<file path="src/rtl/uop_sequencer.sv">
// uop_sequencer: expands one 16-bit instruction into a sequence of micro-ops.
//   CALL  -> PUSH_PC, JUMP
//   PUSHM -> PUSH per set mask bit, highest pair first (pre-decrement)
//   POPM  -> POP per set mask bit, lowest pair first (post-increment)
//   other -> single PASS
// Ports:
//   clk, reset                      clock, synchronous active-high reset
//   inst_valid, inst, inst_done     instruction intake handshake
//   flush                           abort current sequence
//   uop_valid, uop_done             micro-op issue handshake
//   uop_kind/reg/predec/src_pc/last/index/inst   presented micro-op fields
module uop_sequencer #(
  parameter int unsigned LOG2_NR  = 3,
  parameter int unsigned CNT_BITS = $clog2((1 << (LOG2_NR - 1)) + 1)
) (
  input  logic                clk,
  input  logic                reset,
  input  logic                inst_valid,
  input  logic [15:0]         inst,
  output logic                inst_done,
  input  logic                flush,
  output logic                uop_valid,
  input  logic                uop_done,
  output logic [2:0]          uop_kind,
  output logic [LOG2_NR-1:0]  uop_reg,
  output logic                uop_predec,
  output logic                uop_src_pc,
  output logic                uop_last,
  output logic [CNT_BITS-1:0] uop_index,
  output logic [15:0]         uop_inst
);

  localparam int unsigned NPAIRS = 1 << (LOG2_NR - 1);
  localparam int unsigned SEL_W  = LOG2_NR - 1;

  localparam logic [2:0] K_PASS    = 3'd0;
  localparam logic [2:0] K_PUSH_PC = 3'd1;
  localparam logic [2:0] K_JUMP    = 3'd2;
  localparam logic [2:0] K_PUSH    = 3'd3;
  localparam logic [2:0] K_POP     = 3'd4;

  typedef enum logic [1:0] {S_IDLE, S_ISSUE, S_EMPTY} state_e;
  typedef enum logic [1:0] {CLS_PASS, CLS_CALL, CLS_PUSHM, CLS_POPM} cls_e;

  state_e              state, state_nxt;
  cls_e                cls, in_cls;
  logic [NPAIRS-1:0]   rem;
  logic [NPAIRS-1:0]   in_mask;
  logic [CNT_BITS-1:0] idx;
  logic [SEL_W-1:0]    sel_hi, sel_lo, sel;
  logic                rem_one;
  logic                last_c;
  logic                accept;
  logic                advance;

  // Classify the incoming instruction word
  always_comb begin
    in_cls  = CLS_PASS;
    in_mask = inst[NPAIRS-1:0];
    if (inst[15:6] == 10'b0010000001) begin
      in_cls = CLS_CALL;
    end else if (inst[15:8] == 8'b00001111) begin
      in_cls = inst[7] ? CLS_POPM : CLS_PUSHM;
    end
  end

  // Priority encoders over the remaining mask; rem_one = exactly one bit left
  always_comb begin
    sel_hi = '0;
    sel_lo = '0;
    for (int i = 0; i < NPAIRS; i++) begin
      if (rem[i]) sel_hi = SEL_W'(i);
    end
    for (int i = NPAIRS - 1; i >= 0; i--) begin
      if (rem[i]) sel_lo = SEL_W'(i);
    end
    sel     = (cls == CLS_PUSHM) ? sel_hi : sel_lo;
    rem_one = (rem != '0) && ((rem & (rem - NPAIRS'(1))) == '0);
    case (cls)
      CLS_CALL:  last_c = (idx == CNT_BITS'(1));
      CLS_PUSHM,
      CLS_POPM:  last_c = rem_one;
      default:   last_c = 1'b1;
    endcase
  end

  assign accept  = (state == S_IDLE) && inst_valid && !flush;
  assign advance = (state == S_ISSUE) && uop_done && !flush && !last_c;

  // State register
  always_ff @(posedge clk) begin
    if (reset) state <= S_IDLE;
    else       state <= state_nxt;
  end

  // Next-state logic; flush wins over everything
  always_comb begin
    state_nxt = state;
    case (state)
      S_IDLE: begin
        if (inst_valid) begin
          state_nxt = ((in_cls == CLS_PUSHM || in_cls == CLS_POPM) && in_mask == '0)
                      ? S_EMPTY : S_ISSUE;
        end
      end
      S_ISSUE: if (uop_done && last_c) state_nxt = S_IDLE;
      S_EMPTY: state_nxt = S_IDLE;
      default: state_nxt = S_IDLE;
    endcase
    if (flush) state_nxt = S_IDLE;
  end

  // Latched instruction, class, remaining mask and micro-op index
  always_ff @(posedge clk) begin
    if (reset) begin
      uop_inst <= '0;
      cls      <= CLS_PASS;
      rem      <= '0;
      idx      <= '0;
    end else if (accept) begin
      uop_inst <= inst;
      cls      <= in_cls;
      rem      <= (in_cls == CLS_PUSHM || in_cls == CLS_POPM) ? in_mask : '0;
      idx      <= '0;
    end else if (advance) begin
      idx <= idx + CNT_BITS'(1);
      if (cls == CLS_PUSHM || cls == CLS_POPM) begin
        rem <= rem & ~(NPAIRS'(1) << sel);
      end
    end
  end

  // Output decode from registered state
  always_comb begin
    uop_valid  = 1'b0;
    inst_done  = 1'b0;
    uop_kind   = K_PASS;
    uop_reg    = '0;
    uop_predec = 1'b0;
    uop_src_pc = 1'b0;
    uop_last   = 1'b0;
    uop_index  = '0;
    case (state)
      S_ISSUE: begin
        uop_valid = 1'b1;
        uop_last  = last_c;
        uop_index = idx;
        inst_done = uop_done && last_c && !flush;
        case (cls)
          CLS_CALL: begin
            if (idx == '0) begin
              uop_kind   = K_PUSH_PC;
              uop_predec = 1'b1;
              uop_src_pc = 1'b1;
            end else begin
              uop_kind = K_JUMP;
            end
          end
          CLS_PUSHM: begin
            uop_kind   = K_PUSH;
            uop_reg    = {sel, 1'b0};
            uop_predec = 1'b1;
          end
          CLS_POPM: begin
            uop_kind = K_POP;
            uop_reg  = {sel, 1'b0};
          end
          default: uop_kind = K_PASS;
        endcase
      end
      S_EMPTY: inst_done = !flush;
      default: ;
    endcase
  end

endmodule

</file>
<file path="config.mk">
export PLATFORM = asap7
export DESIGN_NAME = uop_sequencer
export DESIGN_NICKNAME = d
export VERILOG_FILES = /design/src/rtl/uop_sequencer.sv
export SDC_FILE = /design/constraint.sdc
export NUM_CORES = 1
export LEC_CHECK = 0
export ABC_AREA = 1
export BUFFER_PORTS_ARGS = -buffer_cell BUFx2_ASAP7_75t_R
export CAP_MARGIN = 20
export CORE_UTILIZATION = 48
export CORNER = WC
export DETAILED_ROUTE_END_ITERATION = 12
export PLACE_DENSITY = 0.77
export REMOVE_ABC_BUFFERS = 1
export SLEW_MARGIN = 30
export SYNTH_ARGS = -nofsm -noshare
export SYNTH_HDL_FRONTEND = slang
export SYNTH_SLANG_ARGS = --single-unit
</file>
<file path="constraint.sdc">
# times in ps, capacitances in fF
create_clock -name clk -period 320 [get_ports clk]
set_input_delay 32 -clock clk [delete_from_list [all_inputs] [get_ports clk]]
set_output_delay 32 -clock clk [all_outputs]
set_load 1 [all_outputs]
</file>
; Word level (Yosys, flattened, before mapping)
; Index checks and enable logic that the tools add are counted.
[op_classes]
n_addsub = 2
n_eq_ne = 12
shift = 1
mux = 34
n_bitwise = 3
reduce_logical = 25
[op_table]
columns = operator, n
row1 = two-way mux 2 bit, 13
row2 = two-way mux 4 bit, 4
row3 = two-way mux 3 bit, 4
row4 = equality test 10 x 8 -> 1 bit (second input constant), 1
row5 = equality test 2 bit (second input constant), 5
row6 = logical AND 1 bit, 9
row7 = case mux 3 bit (3 select lines), 1
row8 = bitwise AND 4 bit, 2
row9 = equality test 8 x 4 -> 1 bit (second input constant), 1
row10 = zero test 4 bit, 2
row11 = two-way mux 1 bit, 8
row12 = case mux 1 bit (2 select lines), 3
row13 = OR reduction 2 bit, 3
row14 = equality test 2 x 1 -> 1 bit (second input constant), 2
row15 = inverter 4 bit, 1
row16 = case mux 2 bit (2 select lines), 1
row17 = AND reduction 2 bit, 2
row18 = nonzero test 2 bit, 2
row19 = nonzero test 4 bit, 1
row20 = << shifter 1 x 2 -> 4 bit (first input constant), 1
row21 = subtractor 4 x 1 -> 4 bit (second input constant), 1
row22 = adder 3 x 1 -> 3 bit (second input constant), 1
row23 = equality test 3 x 1 -> 1 bit (second input constant), 1
row24 = zero test 3 bit, 1
row25 = other kinds (5), 7
[totals]
regBits = 27
input_bits = 21
output_inout_bits = 30
elab_cells = 82

; Depth between registers and ports, before layout
; Gate-level depths: netlist (run 1).
[logic_depth]
depth_word = 11
depth_mapped = 9
ltp_nobuf = 8

; Least setup slack after synthesis (run 1)
; OpenSTA, ideal clock, no wires.
[synth_timing]
path_type = reg-to-reg
start = reg rem[0]
end = reg rem[3]
setup_ps = 30.0
t_arrival_ps = 328.8
required_ps = 290.0
setup_slack_ps = -38.8
path_stages_with_launch = 8
n_path_buf = 0
period_less_slack_ps = 358.8
path_cell_list = DFFHQNx1 -> INVx2 -> NAND2x2 -> AND3x1 -> OAI21x1 -> AOI21x1 -> NOR2x1 -> AOI21x1
[synth_between]
elab_chain_cells = 9
word_cells_on_any_way = 18
classes_between = add/sub: 1 / shift: 1 / mux: 6 / bitwise: 3 / reduce/logical: 7
[synth_lines]
columns = item, line
row1 = start: declaration, 47  ; logic [NPAIRS-1:0] rem;
row2 = start signal: assignment, 123  ; rem <= (in_cls == CLS_PUSHM || in_cls == CLS_POPM) ? in_mask : '0;
row3 = start signal: assignment, 128  ; rem <= rem & ~(NPAIRS'(1) << sel);
row4 = subtractor 4 x 1 -> 4 bit, 78  ; rem_one = (rem != '0) && ((rem & (rem - NPAIRS'(1))) == '0);
row5 = bitwise AND 4 bit, 78
row6 = zero test 4 bit, 78
row7 = logical AND 1 bit, 78
row8 = case mux 1 bit (2 select lines), 79  ; case (cls)
row9 = zero test 1 bit, 88  ; assign advance = (state == S_ISSUE) && uop_done && !flush && !last_c;
row10 = logical AND 1 bit, 88
row11 = nonzero test 2 bit (no line), --
row12 = AND reduction 2 bit (no line), --
; Several ways; a longest one is shown, not always the timed one. The select of a mux whose other input is x is not followed.
; A chain may end at the register's enable or synchronous reset.

; Worst setup path after layout (run 1)
[layout_timing]
start = reg rem[1]
end = out inst_done
[layout_between]
elab_chain_cells = 8
word_cells_on_any_way = 9
classes_between = add/sub: 1 / mux: 2 / bitwise: 1 / reduce/logical: 5
[layout_lines]
columns = item, line
row1 = subtractor 4 x 1 -> 4 bit, 78
row2 = bitwise AND 4 bit, 78
row3 = zero test 4 bit, 78
row4 = logical AND 1 bit *, 78
row5 = case mux 1 bit (2 select lines) *, 79
row6 = logical AND 1 bit * (2 in a row), 148  ; inst_done = uop_done && last_c && !flush;
row7 = case mux 1 bit (2 select lines) *, 143  ; case (state)
row8 = end: declaration, 20  ; output logic inst_done,
; Mark *: on every way between the ends. The rest lies on a longest branch, timed or not.

==> results of run 1 <==
## placed cells by master (no fill, tap or decap), types with 14 or more instances in the layout
cell | netlist | layout
BUFx3 | 1 | 24
OAI21x1 | 16 | 16
NOR2x1 | 18 | 14
INVx1 | 29 | 27
AOI21x1 | 15 | 15
BUFx2 | 6 | 101
DFFHQNx1 | 27 | 27
NAND2x1 | 17 | 17
## metrics by stage
stage,hold WS (ps),utilization [%],setup WS (ps),cell area (um^2)
after floorplan,23.3,-,-54.9,23.8
after global placement,71.3,63.4,-26.3,31.7
after detailed placement,71.6,63.4,-29.7,31.7
after CTS,0.102,73.0,-111,36.5
after global routing,1.05,75.4,-135,37.7
final,2.50,75.4,-118,37.7
## worst max path at each step
stage | start | end | slack [ps] | cells after the start
5_1_grt | rem[1]$_SDFFE_PP0P_ | inst_done | -135 | 7
3_5_place_dp | rem[1]$_SDFFE_PP0P_ | uop_reg[1] | -30 | 7
6_report | rem[1]$_SDFFE_PP0P_ | inst_done | -118 | 7
2_1_floorplan | rem[2]$_SDFFE_PP0P_ | idx[1]$_SDFFE_PP0P_ | -55 | 8
4_1_cts | rem[1]$_SDFFE_PP0P_ | inst_done | -111 | 7
3_3_place_gp | rem[1]$_SDFFE_PP0P_ | uop_last | -26 | 7
## state kept, by name, indices dropped and copies added (netlist names)
register	count
uop_inst	16
state	2
cls	2
rem	4
idx	3
## timing repair
item | 4_1_cts | 5_1_grt
hold endpoints to repair | 19 | 11
cloned | 1 | 0
setup endpoints to repair | 38 | 39
setup buffers | 20 | 3
pin swaps | 8 | 7
hold buffers | 19 | 10
resized for setup | 50 | 14
## critical path, cell delays in order (launching register included)
cell      delay, ps
DFFHQNx1        118
BUFx3            43
NAND2x1          18
AND3x1           46
OAI21x1          20
BUFx3            35
OAI21x1          17
BUFx3            28
## per-layer routing
metal | GRT usage [%] | share of wire [%] | vias up
M1 | - | - | 929
M2 | 17.3 | 34 | 1212
M3 | 20.1 | 53 | 119
M4 | 2.97 | 7.4 | 48
M5 | 2.90 | 5.3 | 0
M6 | 0 | 0 | 0
M7 | 0 | 0 | -
## area by class of cell
| type | count | area (um^2) | share of cell area (%) |
|---|---|---|---|
| tap | 52 | 1.52 | 4.02 |
| tie | 1 | 0.0437 | 0.116 |
| clock buffer | 4 | 0.656 | 1.74 |
| timing repair buffer | 134 | 11.2 | 29.7 |
| sequential | 27 | 7.87 | 20.9 |
| multi-input combinational | 132 | 14.7 | 38.9 |
| inverter | 35 | 1.76 | 4.67 |
## cell families after synthesis
family	Yosys count	share of synthesized area [%]
compound gates	63	29.5
xor+xnor	2	1.29
buf+inv	45	10.5
flops	27	31.8
other cells	1	0.177
simple gates	67	26.7
## cell usage after synthesis (2+ instances only)
library cell / n / share of area [%]
INVx2: 4 / 0.94
AND2x2: 5 / 1.8
DFFHQNx1: 27 / 32
NOR2x1: 18 / 6.4
AO21x1: 10 / 3.5
OA21x2: 3 / 1.2
OR3x1: 3 / 1.1
AND2x4: 2 / 1.2
INVx1: 29 / 5.1
NAND2x2: 4 / 2.4
BUFx2: 6 / 1.8
AO22x1: 17 / 9.0
INVx3: 2 / 0.59
OR4x1: 3 / 1.2
BUFx6f: 3 / 1.8
NAND3x1: 3 / 1.9
AOI21x1: 15 / 7.1
NAND2x1: 17 / 6.0
AND3x1: 10 / 3.5
OAI21x1: 16 / 7.5
## power breakdown
| group | internal, uW | switching, uW |
|---|---|---|
| combinational | 21.7 | 20.4 |
| clock | 32.2 | 25.7 |
| sequential | 82.0 | 1.14 |
==> key figures, run 1 <==
Timing
  • Min Tclk post-route: 438 ps
  • Max Fclk: 2280 MHz
  • Final Hold Vio Count: 0
  • Relative slew margins: 64.4%
  • Setup TNS: -1942 ps
  • Slew @ Worst Pin: 114 ps
  • Final WS setup: -118 ps
  • Period utilization: 137%
  • Setup Skew: 8.66 ps
  • Endpoints failing setup: 39
  • Max Slew Vio Count: 0
  • RSZ-0062 raised after global routing: yes

Clock network
  • H-tree levels: 1
  • CTS Sinks: 27
  • CTS tree: done
  • CTS clk-pin slew, worst paths: 78 ps
  • Clock latency on the worst-skew pair: 81 ps
  • Longest Clk Path Bufs: 2
  • Total CTS buffers: 3
  • Clock root buffer: BUFx2

Hold path
  • Min-Delay Startpoint: inst[3]
  • Hold worst-path end: uop_inst[3]$_SDFFE_PP0P_
  • Hold path cells: 3
  • Worst Hold Class: in2reg

Global route
  • Overflow after GRT: 0
  • Number of global-route vias before repair: 2249
  • First-pass GRT wire length: 994 um
  • Largest net degree at the start of global routing: 17
  • All-layer global routing usage: 9.03%

Critical path
  • Max Fanout on Critical Path: 4
  • Critical Path RT: 288 ps
  • Arrival @ worst endpoint: 406 ps
  • FF-to-FF Start: rem[1]$_SDFFE_PP0P_
  • Reg2reg end: rem[2]$_SDFFE_PP0P_
  • Critical path class: reg2out
  • Setup crit end kind: output pin
  • Reg2Reg Depth: 9
  • Flop2flop setup slack: -84 ps
  • Startpoint types: flip-flop

Job
  • Max_cap viols: 0

Route
  • First drt pass iteration count: 4
  • Via count: 2308
  • WL M4: 47 um
  • Residual DRC count: 0
  • DR WL/cell: 1.65 um
  • DR WL M3: 337 um
  • Drt via density: 5.99
  • WL final: 636 um
  • Final ANT Viol Nets: 0
  • Wire length on M2: 218 um
  • DR iter-0 viols: 29

Yosys
  • Top_reg_cell synth: DFFHQNx1
  • Yosys warns: 1
  • Post-synth ARST share: 0%
  • Register area share after synthesis: 31.8%
  • Mapped Cells: 205
  • Post-Syn Area: 24.8 um^2
  • Average size of a mapped cell: 0.121 um^2
  • Distinct cells, synth: 28
  • Synth Register Bits: 27

Floorplanning
  • Initial Util: 49.5%
  • Die Footprint: 84.3 um^2
  • Die W: 9.18 um
  • Core ar.: 50.0 um^2
  • Io pins: 51
  • Num rows: 26
  • Die height: 9.18 um

Place
  • Port Buffers: 49
  • Post-Place Cells: 331
  • DP Wirelength: 420 um
  • Placer Congestion: 0.537

Outcome
  • Status: finished, violations left
  • Failing checks: negative setup slack

Power and ir drop
  • Maximum VDD drop: 2130 uV
  • Power Total: 184 uW
  • Pleak: 0.578 uW
  • Pwr per Cell Area: 4870 nW/um^2

Finish
  • # fillers: 230
  • Ant. Diodes: 0
  • Fin cells: 385
  • P&R area growth vs syn: 52.4%
  • Fraction of layout cells with a size suffix above 1: 52.9%
  • Nets: 355
Note: power is estimated with default switching activity, not from simulation.
==> run 2, diff against run 1 <==
- SETUP_SLACK_MARGIN: unset -> 10.0
==> run 2 against run 1 <==
Effect of this change: the flow still finishes with violations (negative setup slack); via count about the same; critical path type unchanged; non-clock buffer count unchanged; sequential power barely moved; sequential share of layout area unchanged; total power down 0.12%; clock power about the same; largest cell class unchanged; combinational power hardly changed; clock skew is 0.61 ps higher.
==> key figures, run 2 (same netlist as run 1, synthesis figures left out) <==
Outcome
  • Status: finished, violations left (unchanged)
  • Failing checks: negative setup slack (unchanged)

Global route
  • Number of global-route vias before repair: 2249 (unchanged)
  • All-layer global routing usage: 9.03% (unchanged)
  • Overflow after GRT: 0 (unchanged)
  • First-pass GRT wire length: 994 um (unchanged)
  • Largest net degree at the start of global routing: 17 (unchanged)

Power and ir drop
  • Pleak: 0.578 uW (unchanged)
  • Power Total: 184 uW (about the same)
  • Pwr per Cell Area: 4860 nW/um^2 (was 4870 nW/um^2)
  • Maximum VDD drop: 2130 uV (about the same)

Route
  • DR WL/cell: 1.65 um (unchanged)
  • First drt pass iteration count: 4 (unchanged)
  • DR iter-0 viols: 33 (was 29)
  • Via count: 2310 (was 2308)
  • WL final: 636 um (unchanged)
  • Drt via density: 6.00 (was 5.99)
  • Residual DRC count: 0 (unchanged)
  • Final ANT Viol Nets: 0 (unchanged)

Clock network
  • CTS clk-pin slew, worst paths: 78 ps (about the same)
  • Clock latency on the worst-skew pair: 81 ps (about the same)
  • CTS Sinks: 27 (unchanged)
  • H-tree levels: 1 (unchanged)
  • Longest Clk Path Bufs: 2 (unchanged)
  • Clock root buffer: BUFx2 (unchanged)
  • Total CTS buffers: 3 (unchanged)
  • CTS tree: done (unchanged)

Floorplanning
  • Core ar.: 50.0 um^2 (unchanged)
  • Io pins: 51 (unchanged)
  • Die Footprint: 84.3 um^2 (unchanged)
  • Num rows: 26 (unchanged)
  • Die W: 9.18 um (unchanged)
  • Initial Util: 49.5% (unchanged)
  • Die height: 9.18 um (unchanged)

Timing
  • Endpoints failing setup: 39 (unchanged)
  • Relative slew margins: 64.2% (was 64.4%)
  • RSZ-0062 raised after global routing: yes (unchanged)
  • Setup Skew: 9.27 ps (was 8.66 ps)
  • Final WS setup: -117 ps (was -118 ps)
  • Max Slew Vio Count: 0 (unchanged)
  • Setup TNS: -1917 ps (was -1942 ps)
  • Final Hold Vio Count: 0 (unchanged)
  • Period utilization: 137% (about the same)
  • Max Fclk: 2290 MHz (was 2280 MHz)
  • Slew @ Worst Pin: 115 ps (was 114 ps)
  • Min Tclk post-route: 437 ps (was 438 ps)

Finish
  • Fraction of layout cells with a size suffix above 1: 52.9% (unchanged)
  • Most frequent cells in the layout: BUFx2, INVx1, DFFHQNx1, BUFx3, NAND2x1 (unchanged)
  • Area of the multi-input gates: 14.7 um^2 (unchanged)
  • Commonest non-fill, non-tap cell in the layout: BUFx2 (unchanged)
  • Number of flip-flops in the largest register: 16 (unchanged)
  • # fillers: 230 (unchanged)
  • Nets: 355 (unchanged)
  • P&R area growth vs syn: 52.4% (unchanged)
  • Largest Register: uop_inst (unchanged)
  • Register area: 7.87 um^2 (unchanged)
  • Ant. Diodes: 0 (unchanged)
  • Top flop regs: uop_inst: 16 flops, rem: 4 flops, idx: 3 flops (unchanged)

Critical path
  • Max Fanout on Critical Path: 4 (unchanged)
  • Setup crit end kind: output pin (unchanged)
  • Critical Path RT: 288 ps (about the same)
  • FF-to-FF Start: rem[1]$_SDFFE_PP0P_ (unchanged)
  • Crit path launch: rem[1]$_SDFFE_PP0P_ (unchanged)
  • Startpoint types: flip-flop (unchanged)
  • Arrival @ worst endpoint: 405 ps (was 406 ps)
  • Critical path class: reg2out (unchanged)

Job
  • Max_cap viols: 0 (unchanged)

Hold path
  • Min-Delay Startpoint: inst[3] (unchanged)
  • Worst Hold Class: in2reg (unchanged)

Place
  • Port Buffers: 49 (unchanged)
  • DP Wirelength: 420 um (unchanged)
  • Placer Congestion: 0.537 (unchanged)
run 2: cell counts in the layout (fill, tap and decap cells not counted):
Identical to the previous run, type by type.
run 2: layout make-up:
class                      instances  share of cell area, %
clock buffer                       4                   1.74
inverter                          35                   4.67
multi-input combinational        132                   38.9
sequential                        27                   20.9
tap                               52                   4.02
tie                                1                  0.116
timing repair buffer             134                   29.7
run 2: critical path, cell delays in order (launching register included):
cell and delay, ps:
DFFHQNx1 118, BUFx3 43, NAND2x1 18, AND3x1 46, OAI21x1 20, BUFx3 35
OAI21x1 17, BUFx3 28
run 2: what timing repair did:
item | in CTS | in global routing
endpoints found under the setup margin | 38 | 40
pin swaps | 8 | 7
hold buffers | 19 | 10
resized for setup | 50 | 14
gates cloned | 1 | 0
setup buffers | 20 | 3
hold endpoints to repair | 19 | 11
run 2: final timing paths:
path	slack, ps	cells after the start	endpoint
max	-117	7	inst_done
min	3	3	uop_inst[3]$_SDFFE_PP0P_
max reg2reg	-83	9	rem[2]$_SDFFE_PP0P_
min reg2reg	93	2	uop_inst[0]$_SDFFE_PP0P_
run 2: power breakdown:
| part | total (uW) | switching [uW] | internal, uW |
|---|---|---|---|
| logic | 42.6 | 20.3 | 21.7 |
| registers | 83.2 | 1.14 | 82.0 |
| clock network | 57.7 | 25.5 | 32.2 |
run 2: stage by stage:
| stage | util, % | hold slack [ps] | instances | worst slack [ps] | instance area [um^2] |
|---|---|---|---|---|---|
| floorplan | - | 23.3 | 195 | -54.9 | 23.8 |
| finish | 75.4 | 2.93 | 385 | -117 | 37.7 |
| detailed placement | 63.4 | 71.6 | 331 | -29.7 | 31.7 |
| global route | 75.4 | 1.05 | 385 | -135 | 37.7 |
| CTS | 73.0 | 0.102 | 375 | -111 | 36.5 |
| global placement | 63.4 | 71.3 | 331 | -26.3 | 31.7 |
run 2: layer usage:
| layer | wire, um | global-route usage (%) | vias to the layer above |
|---|---|---|---|
| M5 | 34 | 2.90 | 0 |
| M6 | 0 | 0 | 0 |
| M7 | 0 | 0 | - |
| M2 | 218 | 17.3 | 1209 |
| M4 | 46 | 2.97 | 48 |
| M3 | 337 | 20.1 | 124 |
| M1 | - | - | 929 |
==> run 3, diff against run 2 <==
- CAP_MARGIN: 20 -> unset
- SKIP_CTS_REPAIR_TIMING: unset -> 1
==> run 3 against run 2 <==
Effect of this change: global-route usage fell by 1.7 points; count of clock-buffer cells in the layout did not move; clock power barely moved; sequential cell count did not move; die area did not move; sequential share of layout area rose by 0.37 points; total power fell by 0.85%; wire length fell by 5.3%; the run ends with negative hold slack, negative setup slack unresolved; sequential power barely moved; setup slack got worse by 5.3 ps; first-iteration DRC count rose by 64%.
==> key figures, run 3 (same netlist as run 1, synthesis figures left out) <==
Route
  • DR WL/cell: 1.60 um (was 1.65 um)
  • Wire length on M2: 200 um (was 218 um)
  • Final ANT Viol Nets: 0 (unchanged)
  • First drt pass iteration count: 3 (was 4)
  • Via count: 2234 (was 2310)
  • WL M4: 44 um (was 46 um)
  • Residual DRC count: 0 (unchanged)
  • DR iter-0 viols: 54 (was 33)
  • DR top layer: M5 (unchanged)
  • DR WL M3: 328 um (was 337 um)
  • Drt via density: 5.93 (was 6.00)
  • WL final: 602 um (was 636 um)

Outcome
  • Failing checks: negative hold slack, negative setup slack (was negative setup slack)
  • Status: finished, violations left (unchanged)

Floorplanning
  • Io pins: 51 (unchanged)
  • Num rows: 26 (unchanged)
  • Die W: 9.18 um (unchanged)
  • Initial Util: 49.5% (unchanged)
  • Core ar.: 50.0 um^2 (unchanged)
  • Die height: 9.18 um (unchanged)
  • Die Footprint: 84.3 um^2 (unchanged)

Timing
  • Endpoints failing setup: 38 (was 39)
  • Final hold slack: -1.15 ps (was 2.93 ps)
  • Max Fclk: 2260 MHz (was 2290 MHz)
  • RSZ-0062 raised after global routing: yes (unchanged)
  • Setup Skew: 10.7 ps (was 9.27 ps)
  • Min Tclk post-route: 442 ps (was 437 ps)
  • Final WS setup: -122 ps (was -117 ps)
  • Period utilization: 138% (was 137%)
  • Relative slew margins: 64.3% (was 64.2%)
  • Slew @ Worst Pin: 114 ps (was 115 ps)
  • Final Hold Vio Count: 1 (was 0)
  • Max Slew Vio Count: 0 (unchanged)

Global route
  • Number of global-route vias before repair: 1986 (was 2249)
  • All-layer global routing usage: 7.31% (was 9.03%)
  • First-pass GRT wire length: 812 um (was 994 um)
  • Largest net degree at the start of global routing: 17 (unchanged)
  • Overflow after GRT: 0 (unchanged)

Critical path
  • Max Fanout on Critical Path: 4 (unchanged)
  • Arrival @ worst endpoint: 410 ps (was 405 ps)
  • Setup crit end kind: output pin (unchanged)
  • Startpoint types: flip-flop (unchanged)
  • Critical path class: reg2out (unchanged)
  • Critical Path RT: 288 ps (about the same)

Finish
  • Fin cells: 377 (was 385)
  • Fraction of layout cells with a size suffix above 1: 52.9% (about the same)
  • Nets: 347 (was 355)
  • Commonest non-fill, non-tap cell in the layout: BUFx2 (unchanged)
  • P&R area growth vs syn: 49.7% (was 52.4%)
  • Most frequent cells in the layout: BUFx2, DFFHQNx1, INVx1, BUFx3, NAND2x1 (was BUFx2, INVx1, DFFHQNx1, BUFx3, NAND2x1)
  • Number of flip-flops in the largest register: 16 (unchanged)
  • Top flop regs: uop_inst: 16 flops, rem: 4 flops, idx: 3 flops (unchanged)
  • Ant. Diodes: 0 (unchanged)
  • Final core utilization: 74.1% (was 75.4%)
  • # fillers: 233 (was 230)
  • Largest Register: uop_inst (unchanged)

Hold path
  • Worst Hold Class: in2reg (unchanged)

Clock network
  • Clock latency on the worst-skew pair: 80 ps (was 81 ps)
  • CTS tree: done (unchanged)
  • CTS Sinks: 27 (unchanged)
  • H-tree levels: 1 (unchanged)
  • CTS clk-pin slew, worst paths: 80 ps (was 78 ps)
  • Longest Clk Path Bufs: 2 (unchanged)
  • Clock root buffer: BUFx2 (unchanged)
  • Total CTS buffers: 3 (unchanged)

Place
  • Placer Congestion: 0.537 (unchanged)
  • Post-Place Cells: 331 (unchanged)
  • DP Wirelength: 420 um (unchanged)
  • Port Buffers: 49 (unchanged)

Power and ir drop
  • Pwr per Cell Area: 4910 nW/um^2 (was 4860 nW/um^2)
  • Pleak: 0.570 uW (was 0.578 uW)
  • Maximum VDD drop: 2540 uV (was 2130 uV)

Job
  • Max_cap viols: 0 (unchanged)
run 3: cell count changes in the layout (fill, tap and decap cells not counted), moves of 2 or more:
cell     previous run  this run
AO22x2              9        13
BUFx12f             2         0
BUFx6f             10        14
BUFx3              24        22
BUFx2             101        93
AO22x1              8         4
run 3: path summary, 6_finish.rpt:
check | from | to | slack (ps) | cells past startpoint
max | rem[1]$_SDFFE_PP0P_ | uop_last | -122 | 7
min reg2reg | uop_inst[0]$_SDFFE_PP0P_ | uop_inst[0]$_SDFFE_PP0P_ | 93 | 2
max reg2reg | rem[1]$_SDFFE_PP0P_ | rem[2]$_SDFFE_PP0P_ | -79 | 9
min | reset | rem[2]$_SDFFE_PP0P_ | -1 | 3
run 3: layout make-up:
class	instances	area [um^2]	area share [%]
sequential	27	7.87	21.2
inverter	35	1.75	4.72
multi-input combinational	132	14.7	39.7
timing repair buffer	126	10.5	28.4
tie	1	0.0437	0.118
tap	52	1.52	4.09
clock buffer	4	0.656	1.77
run 3: per-stage QoR:
step / power [uW] / worst slack, ps / TNS (ps) / cell area, um^2
floorplan: 103 / -54.9 / -388 / 23.8
global placement: 117 / -26.3 / -235 / 31.7
detailed placement: 117 / -29.7 / -280 / 31.7
CTS: 171 / -131 / -1478 / 32.4
global route: 186 / -138 / -2014 / 37.1
finish: 182 / -122 / -1607 / 37.1
run 3: worst max-delay path: stages (launching register included):
cell	delay (ps)
DFFHQNx1	117
BUFx3	43
NAND2x1	18
AND3x1	46
OAI21x1	25
BUFx3	38
NOR2x1	17
BUFx3	27
run 3: where the power goes:
part           switching, uW  leakage, uW  internal (uW)
combinational           19.9        0.487           21.0
sequential              1.10       0.0705           82.0
clock                   25.2       0.0127           32.2
run 3: per-layer routing:
layer	global-route usage (%)	vias to the layer above
M5	3.10	0
M7	0	-
M3	15.6	128
M4	2.25	39
M6	0	0
M2	14.3	1154
M1	-	913
